## config.mk

```make
export PLATFORM = ihp-sg13g2
export DESIGN_NAME = digit_scan_ctrl
export DESIGN_NICKNAME = d
export VERILOG_FILES = /design/src/rtl/digit_scan_ctrl.sv
export SDC_FILE = /design/constraint.sdc
export NUM_CORES = 1
export LEC_CHECK = 0
export ABC_AREA = 1
export BUFFER_PORTS_ARGS = -buffer_cell sg13g2_buf_1
export CORE_ASPECT_RATIO = 1.75
export CORE_MARGIN = 24
export CORE_UTILIZATION = 28
export CTS_CLUSTER_SIZE = 5
export DETAILED_ROUTE_END_ITERATION = 10
export PLACE_DENSITY = 0.42
export SLEW_MARGIN = 20
export SYNTH_ARGS = -nofsm -noshare
export SYNTH_HDL_FRONTEND = slang
export SYNTH_SLANG_ARGS = --single-unit
```

## constraint.sdc

```tcl
create_clock -name clk -period 1.2 [get_ports clk]
set_input_delay 0.18 -clock clk [delete_from_list [all_inputs] [get_ports clk]]
set_output_delay 0.18 -clock clk [all_outputs]
set_load 0.05 [all_outputs]
```

## src/rtl/digit_scan_ctrl.sv

```systemverilog
// Multiplexed 4-digit display scan controller: dwell timer, mask-driven digit walk, frame shadowing.
// Optional macro BLANK_EN adds a blank output that suppresses nibble on tick cycles and in IDLE.

// state | meaning
// ------+----------------------------------------------------------
// IDLE  | not scanning; sel/nibble/valid held at zero
// SCAN  | walking enabled digits, DIV_MAX+1 cycles per digit
module digit_scan_ctrl #(
   parameter int DIV_W   = 4,
   parameter int DIV_MAX = 9
) (
   input  logic        clk,
   input  logic        rst_n,
   input  logic        en,
   input  logic [3:0]  mask,
   input  logic [15:0] data,
   output logic [1:0]  sel,
   output logic [3:0]  nibble,
   output logic        valid,
   output logic        tick,
   output logic        frame_done
`ifdef BLANK_EN
   ,
   output logic        blank
`endif
);

   typedef enum logic {IDLE, SCAN} state_t;

   state_t             state_q;
   logic [1:0]         sel_q;
   logic [DIV_W-1:0]   cnt_q;
   logic [15:0]        shadow_q;
   logic               valid_q;
   logic               tick_q;
   logic               frame_done_q;

   logic [1:0]         low_idx;
   logic [1:0]         next_sel_d;
   logic               wrap;
   logic [3:0]         cur_nib;

   // Descending loops leave the smallest qualifying index as the winner.
   always_comb begin
      low_idx    = 2'd0;
      next_sel_d = 2'd0;
      for (int i = 3; i >= 0; i--) begin
         if (mask[i]) low_idx = 2'(i);
      end
      next_sel_d = low_idx;
      for (int i = 3; i >= 0; i--) begin
         if (mask[i] && (i > int'(sel_q))) next_sel_d = 2'(i);
      end
   end

   assign wrap = (next_sel_d <= sel_q);

   always_ff @(posedge clk or negedge rst_n) begin
      if (!rst_n) begin
         state_q      <= IDLE;
         sel_q        <= 2'd0;
         cnt_q        <= '0;
         shadow_q     <= 16'h0000;
         valid_q      <= 1'b0;
         tick_q       <= 1'b0;
         frame_done_q <= 1'b0;
      end else begin
         case (state_q)
            IDLE: begin
               tick_q       <= 1'b0;
               frame_done_q <= 1'b0;
               if (en && (mask != 4'h0)) begin
                  state_q  <= SCAN;
                  sel_q    <= low_idx;
                  cnt_q    <= '0;
                  shadow_q <= data;
                  valid_q  <= 1'b1;
               end
            end
            SCAN: begin
               // Leaving wins over a pending dwell expiry.
               if (!en || (mask == 4'h0)) begin
                  state_q      <= IDLE;
                  sel_q        <= 2'd0;
                  cnt_q        <= '0;
                  valid_q      <= 1'b0;
                  tick_q       <= 1'b0;
                  frame_done_q <= 1'b0;
               end else if (cnt_q == DIV_W'(DIV_MAX)) begin
                  cnt_q        <= '0;
                  sel_q        <= next_sel_d;
                  tick_q       <= 1'b1;
                  frame_done_q <= wrap;
                  if (wrap) shadow_q <= data;
               end else begin
                  cnt_q        <= cnt_q + 1'b1;
                  tick_q       <= 1'b0;
                  frame_done_q <= 1'b0;
               end
            end
            default: state_q <= IDLE;
         endcase
      end
   end

   assign cur_nib    = shadow_q[{sel_q, 2'b00} +: 4];
   assign sel        = sel_q;
   assign valid      = valid_q;
   assign tick       = tick_q;
   assign frame_done = frame_done_q;

`ifdef BLANK_EN
   assign blank  = tick_q | ~valid_q;
   assign nibble = blank ? 4'h0 : cur_nib;
`else
   assign nibble = valid_q ? cur_nib : 4'h0;
`endif

endmodule
```

Word-level counts from Yosys, hierarchy flattened --
Cells that the tools add are included.
Storage, ports and cells: output and inout bits 9, flip-flop bits (word level) 26, input port bits 23, word-level logic and storage cells 65
Cells by class: bitwise logic cells 1, muxes and demuxes 33, reductions and logical operators 11, $lt $le $gt $ge 4, eq/ne operators 7, shift-type cells 1, add/sub/neg operators 1
Operators with widths (count):
- 2-to-1 mux 16 bit | 4
- one-hot mux 16 bit (2 select lines) | 1
- 2-to-1 mux 2 bit | 10
- 2-to-1 mux 4 bit | 4
- indexed part select 16 x 5 -> 4 bit | 1
- 2-to-1 mux 1 bit | 8
- one-hot mux 1 bit (2 select lines) | 4
- one-hot mux 4 bit (2 select lines) | 1
- != test 2 x 1 -> 1 bit (second input constant) | 3
- adder 4 x 1 -> 4 bit (second input constant) | 1
- equality test 4 bit (second input constant) | 1
- greater-than comparator 2 bit (first input constant) | 2
- logical AND 1 bit | 4
- logical NOT 4 bit | 1
- != test 2 bit (second input constant) | 2
- one-hot mux 2 bit (2 select lines) | 1
- AND reduction 2 bit | 2
- AND reduction 4 bit | 1
- nonzero test 4 bit | 1
- != test 3 x 1 -> 1 bit (second input constant) | 1
- greater-than comparator 1 x 2 -> 1 bit (first input constant) | 1
- less-or-equal comparator 2 bit | 1
- logical NOT 1 bit | 1
- logical OR 1 bit | 1
- inverter 1 bit | 1

Longest topological paths before layout --
Gate-level depths: netlist (run 1).
word-level depth 12, depth in mapped cells 14, depth with buffers taken out 13

Worst setup path before layout (run 1) --
Ideal clock, no wire load.
path kind register to output, from register sel_q[0], in the netlist sel[0], to output port nibble[0], required time 1020 ps, setup slack -104 ps, path buffers 1, stages on the path, launching flop included 6, arrival time 1124 ps, cells stage by stage dfrbpq_1 inv_1 buf_1 a21oi_1 o21ai_1 a21oi_1
On the way: longest elaborated chain between the ends 2
RTL lines:
- from (decl) | RTL line 31 | logic [1:0] sel_q;
- from (signal assigned) | RTL line 74 | sel_q <= low_idx;
- from (signal assigned) | RTL line 91 | sel_q <= next_sel_d;
- indexed part select 16 x 5 -> 4 bit | RTL line 106 | assign cur_nib = shadow_q[{sel_q, 2'b00} +: 4];
- 2-to-1 mux 4 bit | RTL line 116 | assign nibble = valid_q ? cur_nib : 4'h0;
- to (decl) | RTL line 18 | output logic [3:0] nibble,
Every way passes these cells.

Worst setup path after layout (run 1) --
from register sel_q[0], in the netlist sel[0], to output port nibble[2]
The elaborated chain is that of the path after synthesis.

==> metrics, run 1 <==
Synth top cells by count 26 x dfrbpq_1, 26 x nand3_1, 25 x nand2_1; worst r2r dst shadow_q[8]$_DFFE_PN0P_; clk sinks 26; setup violators final 0; WHS Path Cells 3; P&R area growth vs syn 24.5%; cts bufs inserted 5; Routed wire per std cell between 20 and 25 um; Worst setup EP type output pin; largest stage delay on the critical path ~0.21 ns; Arr. time, crit path roughly 0.93 ns; RSZ-0062 raised after global routing true; area share of and/or/nand/nor cells after synthesis 0.346; placer congestion estimate about 0.50; initial antenna violation count 0; Clk network pwr share 0.155; outcome complete, no violations; post-synthesis cell type count 20; delay-heaviest family, CP compound AO/OA/AOI/OAI gates; Sw Pwr ~0.53 mW; crit-path max FO 4; Worst R2R Setup Slack between 0.08 and 0.09 ns; Die Wd between 100 and 150 um; Clock Latency Late Sink around 0.19 ns; Worst Hold End shadow_q[0]$_DFFE_PN0P_; MaxCap Viol Count 0; Period Utilization, post-route 0.927; DP HPWL 4620 um; CTS tree built; FP Rows 33; number of synthesized register bits 26; Yosys warning count 1; PortBufs 31; CTS root buf buf_4; Internal 1.68 mW; max-fanout violation count 0; largest cells by area after synthesis dfrbpq_1 49%, nand2_2 10%, nand3_1 9.0%; core box area 0.00910 mm^2; vias in the first global route about 1400; first-pass iteration count of the detailed router 4; Hold Crit Class input pin to flop; DR iter-0 viols 48; syn nets 201; All-Layer GR Usage 0.0390; fmax 898 MHz; share of power burned in registers 0.619; CTS Hold Buffers Added 0; Cell Area, Synth 0.00261 mm^2; via count 1248; largest family of logic cells by synthesized area simple AND/OR/NAND/NOR gates; first-pass GRT wire length 8940 um; worst slew pin tran ~0.24 ns; Synth top area share 0.488; reg-to-reg startpoint sel[1]$_DFFE_PN0P_; CP bufs+invs 3; H-tree depth 2; chip height 176 um; mux share of post-synthesis cell area 0; Cells after Synth between 150 and 200; slowest CP cell dfrbpq_2; power per cell area approximately 680 mW/mm^2; final hold viol count 0; Setup CP Type flop to output pin; CP Cell Sequence inv_2 -> buf_2 -> a21oi_1 -> o21ai_1 -> a21oi_2 -> buf_8; hold_ws about 0.15 ns; final WL approximately 5500 um; Worst Path Required between 1 and 1.5 ns; Startpoint Class flop; Nets approximately 260; Tap Count 0; Switching Fraction 0.240; Final Non-Filler Cells roughly 240; clk slew on worst S/H paths 0.05 ns; Leak Pwr roughly 380 nW; Comb pwr share 0.225; Post-synth top flop dfrbpq_1; clk_skew around 0.0046 ns; number of routed nets with antenna violations 0; minimum clock period after layout 1.11 ns; hold_sp data[0]; Seq/Total Area, Yosys 0.488; Initial Util 0.287; Slew HR 0.905; Design Power between 2 and 2.5 mW; largest net degree at the start of global routing 9; IO Pins 32; DP Cell Count 225; Yosys top cell by area dfrbpq_1; CTS max path bufs 2; Syn Area/Cell ~15 um^2; worst ir drop on vdd roughly 3.4 mV; drc violations 0; R2R cell count 12; GRT Residual Overflow 0; Slew Limit Fails 0; Vias/cell between 5 and 6; Antenna Cells 0; XOR/XNOR Fraction of Synth Area 0.00556; DIE AREA 0.0213 mm^2; compound-gate portion of the synthesized area 0.0848; share of cells above drive strength 1 0.301
## layer usage
metal / global-route usage / up-vias / wire length, um
Metal5: 0 / - / 0
Metal4: 0 / 0 / 85
Metal3: 0.0548 / 13 / 2100
Metal2: 0.107 / 525 / 3320
Metal1: - / 710 / -
## power by group through the flow
stage | clock network (mW) | logic (mW) | registers [mW]
after global routing | 0.387 | 0.556 | 1.38
final | 0.344 | 0.500 | 1.37
after CTS | 0.365 | 0.475 | 1.37
after detailed placement | 0 | 0.469 | 1.39
after floorplan | 0 | 0.282 | 1.40
after global placement | 0 | 0.463 | 1.39
## cells by family (layout without fill, tap and decap cells)
family / Yosys count / after routing
AO/OA/AOI/OAI: 24 / 24
XOR/XNOR: 1 / 1
buffers and inverters: 26 / 84
flip-flops: 26 / 26
AND/OR/NAND/NOR: 101 / 101
## state kept, by name, summed over array words and instances, names as in the netlist
register and cells:
frame_done 1, shadow_q 16, state_q 1, sel 2, tick 1, valid 1
cnt_q 4
## cells in the final DEF (no fill, tap or decap), drive strengths merged, types with 8 or more instances in the layout
cell | synthesis | layout
buf | 6 | 62
nand2 | 49 | 49
nand3 | 26 | 26
dfrbpq | 26 | 26
inv | 20 | 22
nor2 | 15 | 15
a21oi | 14 | 14
o21ai | 9 | 9
nand2b | 8 | 8
## worst reg2reg max path, stage by stage (launching register included)
cell and delay [ns]:
dfrbpq_2 0.22, nand2_2 0.06, nand2_2 0.05, nand3_1 0.09, nand2_2 0.05, nor2_2 0.04
nor2_2 0.05, nand2_2 0.06, nand2_2 0.07, nand2_2 0.12, buf_8 0.13, nand2_2 0.04
nand2_2 0.04
## how the worst max path moves through the flow
stage	from	end	slack, ns	depth (start not counted)
floorplan	sel[1]$_DFFE_PN0P_	shadow_q[14]$_DFFE_PN0P_	0.04	12
global placement	mask[3]	shadow_q[1]$_DFFE_PN0P_	-0.005	8
detailed placement	mask[2]	shadow_q[4]$_DFFE_PN0P_	-0.06	14
CTS	cnt_q[0]$_DFFE_PN0P_	cnt_q[1]$_DFFE_PN0P_	0.02	8
global route	sel[1]$_DFFE_PN0P_	shadow_q[4]$_DFFE_PN0P_	-0.04	11
finish	sel[0]$_DFFE_PN0P_	nibble[2]	0.09	6
## cell type report
class | instances | area, um^2
Clock buffer | 5 | 72.6
Clock inverter | 2 | 10.9
Fill cell | 608 | 5850
Inverter | 20 | 120
Multi-Input combinational cell | 126 | 1220
Sequential cell | 26 | 1280
Timing Repair Buffer | 57 | 546
## repair_timing
action | 4_1_cts | 5_1_grt
gates resized for setup | 3 | 22
setup buffers | 1 | 3
pin swaps | 1 | 8
endpoints found under the setup margin | 8 | 23
## per-stage QoR
stage          instance area [um^2]  setup TNS (ns)  utilization  setup WS [ns]
2_1_floorplan                  2630               0            -         0.0414
3_3_place_gp                   3040        -0.00662        0.334       -0.00474
3_5_place_dp                   3040          -0.204        0.334        -0.0563
4_1_cts                        3140               0        0.344         0.0206
5_1_grt                        3250          -0.482        0.357        -0.0401
6_report                       3250               0        0.357         0.0870
Power figures use the tool's default switching activity.
==> inputs of run 2 (changes only) <==
CORE_ASPECT_RATIO = unset   (was 1.75)
==> run 2 against run 1 <==
Net effect: sequential cell count did not move; die area shrank 1.7%; sequential share of layout area decreased by 2.0 points; highest routed layer unchanged; via count up 6.4%; clock skew up 0.0014 ns; total power up 5.5%; critical path type is now flop to flop; clock power is 7.3% higher; largest power group unchanged; count of clock-buffer cells in the layout up 1; critical endpoint is now shadow_q[11]$_DFFE_PN0P_; critical path depth grew 7; core utilization rose by 3.5 points; worst setup slack got worse by 0.068 ns.
==> metrics, run 2 (synthesis results as in run 1) <==
Top reg by flops shadow_q (unchanged); DP HPWL 4360 um (was 4620 um); Period Utilization, post-route 0.984 (was 0.927); Antenna Cells 0 (unchanged); GRT Residual Overflow 0 (unchanged); final core utilization 0.392 (was 0.357); Initial Util 0.298 (was 0.287); CTS max path bufs 2 (unchanged); MaxCap Viol Count 0 (unchanged); DIE AREA 0.0209 mm^2 (was 0.0213 mm^2); drc violations 0 (unchanged); CTS Hold Buffers Added 0 (unchanged); DR iter-0 viols 53 (was 48); IO Pins 32 (unchanged); Startpoint Class flop (unchanged); share of cells above drive strength 1 0.310 (was 0.301); Hold Crit Class input pin to flop (unchanged); worst ir drop on vdd 8.76 mV (was 3.41 mV); Filler cells 575 (was 608); FP Rows 24 (was 33); setup violators final 0 (unchanged); chip height 145 um (was 176 um); Routed wire per std cell 23.3 um (about the same); vias in the first global route 1359 (was 1376); CTS root buf buf_4 (unchanged); clk sinks 26 (unchanged); number of routed nets with antenna violations 0 (unchanged); P&R area growth vs syn 31.5% (was 24.5%); clk_skew 0.00599 ns (was 0.00457 ns); core box area 0.00875 mm^2 (was 0.00910 mm^2); placed inst area 0.00303 mm^2 (was 0.00304 mm^2); final hold viol count 0 (unchanged); H-tree depth 2 (unchanged); Final Non-Filler Cells 242 (was 236); first-pass iteration count of the detailed router 4 (unchanged); Leak Pwr 352 nW (was 381 nW); power per cell area 681 mW/mm^2 (was 682 mW/mm^2); fmax 847 MHz (was 898 MHz); commonest cells after routing, fill and taps aside 47 x buf_1, 36 x nand2_2, 26 x nand3_1 (was 46 x buf_1, 38 x nand2_2, 26 x nand3_1); Worst Path Required 1.29 ns (was 1.02 ns); initial antenna violation count 0 (unchanged); DP Cell Count 224 (was 225); max-fanout violation count 0 (unchanged); worst slew pin tran 0.243 ns (was 0.238 ns); final instance area 0.00343 mm^2 (was 0.00325 mm^2); Arr. time, crit path 1.27 ns (was 0.93 ns); via count 1328 (was 1248); Worst setup EP type flop (was output pin); RSZ-0062 raised after global routing true (unchanged); Setup CP Type flop to flop (was flop to output pin); commonest non-fill, non-tap cell in the layout buf_1 (unchanged); largest net degree at the start of global routing 9 (unchanged); max FFs per register 16 (unchanged); setup TNS 0 ns (unchanged); PortBufs 31 (unchanged); Design Power 2.34 mW (was 2.22 mW); crit-path max FO 8 (was 4); final WL 5640 um (was 5500 um); Clock Latency Late Sink 0.20 ns (was 0.19 ns); Slew HR 0.903 (was 0.905); minimum clock period after layout 1.18 ns (was 1.11 ns); clk slew on worst S/H paths 0.05 ns (about the same); Slew Limit Fails 0 (unchanged); cts bufs inserted 5 (unchanged); placer congestion estimate 0.549 (was 0.499); Final WS setup 0.0192 ns (was 0.0870 ns); Die Wd 145 um (was 121 um); CTS tree built (unchanged); Tap Count 0 (unchanged); All-Layer GR Usage 0.0364 (was 0.0390); hold_ws 0.148 ns (was 0.155 ns); pre-CTS setup slack -0.0398 ns (was -0.0563 ns); Nets 264 (was 259); outcome complete, no violations (unchanged); first-pass GRT wire length 8600 um (was 8940 um); Vias/cell 5.49 (was 5.29)
## run 2: changes by cell type in the layout (fill, tap and decap cells not counted), sizes merged
| cell | change |
|---|---|
| buf | +6 |
## run 2: power by group
group / switching, mW / internal [mW]
logic: 0.310 / 0.283
registers: 0.0590 / 1.32
clock network: 0.200 / 0.169
## run 2: area by class of cell
class                      count  area, um^2  share of cell area
timing repair buffer          62         719               0.209
inverter                      20         123              0.0360
multi-input combinational    126        1220               0.355
clock inverter                 2        10.9             0.00317
sequential                    26        1280               0.373
clock buffer                   6        79.8              0.0233
## run 2: per-layer routing
metal	track usage	wire, um
Metal5	0	0
Metal4	0	71
Metal3	0.0620	2640
Metal2	0.0862	2930
## run 2: path summary, 6_finish.rpt
path | endpoint | slack, ns | start | cells after the start
setup reg to reg | shadow_q[11]$_DFFE_PN0P_ | 0.02 | sel[0]$_DFFE_PN0P_ | 13
hold / removal | shadow_q[12]$_DFFE_PN0P_ | 0.15 | data[12] | 3
min in group asynchronous | cnt_q[2]$_DFFE_PN0P_ | 0.30 | rst_n | 1
hold reg to reg | shadow_q[6]$_DFFE_PN0P_ | 0.29 | shadow_q[6]$_DFFE_PN0P_ | 2
max in group asynchronous | shadow_q[1]$_DFFE_PN0P_ | 0.59 | rst_n | 2
setup / recovery | shadow_q[11]$_DFFE_PN0P_ | 0.02 | sel[0]$_DFFE_PN0P_ | 13
## run 2: repair_timing
item | 4_1_cts | 5_1_grt
pin swaps | 3 | 11
gates resized for setup | 2 | 34
endpoints found under the setup margin | 4 | 21
setup buffers | 2 | 9
## run 2: critical path, cell delays in order, from the launching register on
cell and delay [ns]:
dfrbpq_2 0.22, buf_8 0.08, nand2_2 0.04, nand2_2 0.04, nand3_1 0.10, nand2_2 0.06
nor2_2 0.04, nor2_2 0.06, nand2_2 0.07, nand2_2 0.07, nand2_2 0.09, buf_8 0.11
nand2_2 0.03, nand2_2 0.04
==> inputs of run 3 (changes only) <==
==> constraint.sdc (replaced) <==
create_clock -name clk -period 1.2 [get_ports clk]
set_input_delay 0.12 -clock clk [delete_from_list [all_inputs] [get_ports clk]]
set_output_delay 0.12 -clock clk [all_outputs]
set_load 0.05 [all_outputs]
==> run 3 against run 2 <==
Net effect: sequential power barely moved; final area shrank 5.1%; non-clock buffer count fell by 4; worst setup slack improved by 0.072 ns; hold slack lost 0.059 ns; critical path depth down 3; clock power is 3% lower; final cell count decreased by 1.7%; total power fell by 4.2%; combinational power decreased by 14%; critical path type unchanged; highest routed layer unchanged.
==> metrics, run 3 (synthesis results as in run 1) <==
outcome complete, no violations (unchanged); Antenna Cells 0 (unchanged); drc violations 0 (unchanged); Worst Path Required 1.29 ns (about the same); CTS root buf buf_4 (unchanged); first-pass GRT wire length 8560 um (was 8600 um); MaxCap Viol Count 0 (unchanged); FP Rows 24 (unchanged); Switching Fraction 0.239 (was 0.243); Tap Count 0 (unchanged); CTS max path bufs 2 (unchanged); Internal 1.71 mW (was 1.77 mW); Top reg by flops shadow_q (unchanged); Filler cells 587 (was 575); Hold Crit Class input pin to flop (unchanged); DR iter-0 viols 66 (was 53); CTS tree built (unchanged); reg-to-reg startpoint cnt_q[0]$_DFFE_PN0P_ (was sel[0]$_DFFE_PN0P_); share of cells above drive strength 1 0.265 (was 0.310); number of routed nets with antenna violations 0 (unchanged); Sw Pwr 0.534 mW (was 0.569 mW); Comb pwr share 0.228 (was 0.254); Slew Limit Fails 0 (unchanged); cts bufs inserted 5 (unchanged); GRT Residual Overflow 0 (unchanged); PortBufs 31 (unchanged); worst r2r dst shadow_q[13]$_DFFE_PN0P_ (was shadow_q[11]$_DFFE_PN0P_); largest net degree at the start of global routing 9 (unchanged); Routed wire per std cell 22.9 um (was 23.3 um); Metal3 usage 0.0597 (was 0.0620); vias in the first global route 1349 (was 1359); Final WS setup 0.0914 ns (was 0.0192 ns); wire length on Metal4 45 um (was 71 um); Metal4 Use GR 0 (unchanged); first-pass iteration count of the detailed router 4 (unchanged); placed inst area 0.00291 mm^2 (was 0.00303 mm^2); clk sinks 26 (unchanged); share of power burned in registers 0.613 (was 0.588); initial antenna violation count 0 (unchanged); crit-path max FO 4 (was 8); setup violators final 0 (unchanged); final WL 5460 um (was 5640 um); DP Cell Count 222 (was 224); chip height 145 um (unchanged); R2R cell count 10 (was 13); power per cell area 688 mW/mm^2 (was 681 mW/mm^2); Worst Setup EP shadow_q[13]$_DFFE_PN0P_ (was shadow_q[11]$_DFFE_PN0P_); H-tree depth 2 (unchanged); placer congestion estimate 0.501 (was 0.549); clk_skew 0.00243 ns (was 0.00599 ns); Period Utilization, post-route 0.924 (was 0.984); hold_ws 0.0889 ns (was 0.148 ns); minimum clock period after layout 1.11 ns (was 1.18 ns); Worst setup EP type flop (unchanged); P&R area growth vs syn 24.8% (was 31.5%); DIE AREA 0.0209 mm^2 (unchanged); worst slew pin tran 0.241 ns (was 0.243 ns); IO Pins 32 (unchanged); via count 1271 (was 1328); final instance area 0.00326 mm^2 (was 0.00343 mm^2); Startpoint Class flop (unchanged); Die Wd 145 um (unchanged); Nets 260 (was 264); All-Layer GR Usage 0.0363 (was 0.0364); wire length on Metal3 2440 um (was 2640 um); Slew HR 0.904 (was 0.903); Setup CP Type flop to flop (unchanged); final core utilization 0.372 (was 0.392); core box area 0.00875 mm^2 (unchanged); Worst R2R Setup Slack 0.09 ns (was 0.02 ns); Vias/cell 5.34 (was 5.49); Leak Pwr 357 nW (was 352 nW); max FFs per register 16 (unchanged); GRT busiest layer Metal2 (unchanged); commonest non-fill, non-tap cell in the layout buf_1 (unchanged); fmax 902 MHz (was 847 MHz); Clk network pwr share 0.160 (was 0.158); commonest cells after routing, fill and taps aside 46 x buf_1, 27 x nand2_2, 26 x nand3_1 (was 47 x buf_1, 36 x nand2_2, 26 x nand3_1); clk slew on worst S/H paths 0.05 ns (about the same); Arr. time, crit path 1.20 ns (was 1.27 ns); DP HPWL 4450 um (was 4360 um); final hold viol count 0 (unchanged); DRT Metal2 WL 2970 um (was 2930 um); Final Non-Filler Cells 238 (was 242); Clock Latency Late Sink 0.20 ns (about the same); Metal2 Track Usage GR 0.0885 (was 0.0862); CTS Hold Buffers Added 0 (unchanged); Initial Util 0.298 (unchanged); worst ir drop on vdd 6.17 mV (was 8.76 mV); CP Launch Point cnt_q[0]$_DFFE_PN0P_ (was sel[0]$_DFFE_PN0P_); pre-CTS setup slack -0.000180 ns (was -0.0398 ns); max-fanout violation count 0 (unchanged)
run 3: cell count changes in the layout (fill, tap and decap cells not counted):
cell | before | now
a21oi_1 | 7 | 8
inv_2 | 2 | 3
buf_4 | 5 | 6
a21oi_2 | 7 | 6
nor2_2 | 4 | 5
nand2_1 | 13 | 22
buf_16 | 3 | 0
buf_2 | 4 | 3
inv_4 | 2 | 1
nor2_1 | 11 | 10
nand2_2 | 36 | 27
buf_1 | 47 | 46
run 3: metrics by stage:
step                      setup TNS, ns  power, mW
final                                 0       2.24
after global routing            -0.0135       2.35
after CTS                             0       2.20
after detailed placement      -0.000180       1.79
after global placement                0       1.78
after floorplan                       0       1.67
run 3: worst min-delay path by stage:
stage,depth (start not counted),slack (ns),to,from
5_1_grt,3,0.08,shadow_q[3]$_DFFE_PN0P_,data[3]
4_1_cts,3,0.08,shadow_q[0]$_DFFE_PN0P_,data[0]
6_report,3,0.09,shadow_q[4]$_DFFE_PN0P_,data[4]
3_3_place_gp,2,0.28,shadow_q[15]$_DFFE_PN0P_,shadow_q[15]$_DFFE_PN0P_
3_5_place_dp,2,0.28,shadow_q[10]$_DFFE_PN0P_,shadow_q[10]$_DFFE_PN0P_
2_1_floorplan,0,0.22,cnt_q[0]$_DFFE_PN0P_,rst_n
run 3: repair_timing:
item / CTS / global route
setup endpoints to repair: 4 / 20
setup buffers: 0 / 8
resized for setup: 18 / 21
hold endpoints to repair: 0 / 0
pin swaps: 0 / 5
run 3: worst max-delay path, cell delays in order (launching register included):
cell	delay, ns
dfrbpq_2	0.20
inv_2	0.04
nor2_2	0.06
nand3_1	0.17
nor2_2	0.09
nand2_2	0.07
nand2_2	0.07
nand2_2	0.10
buf_2	0.12
nand2_2	0.04
nand2_2	0.04
run 3: layout make-up:
cell class,instances,area [um^2],share of cell area
Sequential cell,26,1280,0.393
Clock buffer,6,79.8,0.0245
Clock inverter,2,10.9,0.00334
Timing Repair Buffer,58,581,0.178
Inverter,20,120,0.0368
Multi-Input combinational cell,126,1180,0.364
run 3: routing by layer:
layer   vias up  share of wire
Metal1      709              -
Metal2      550           0.54
Metal3       12           0.45
Metal4        0         0.0082
Metal5        -              0
run 3: power by group through the flow:
| stage | combinational [mW] | sequential [mW] | clock [mW] |
|---|---|---|---|
| after floorplan | 0.272 | 1.40 | 0 |
| after detailed placement | 0.401 | 1.39 | 0 |
| final | 0.510 | 1.37 | 0.358 |
| after global placement | 0.396 | 1.39 | 0 |
| after CTS | 0.459 | 1.37 | 0.371 |
| after global routing | 0.561 | 1.38 | 0.403 |
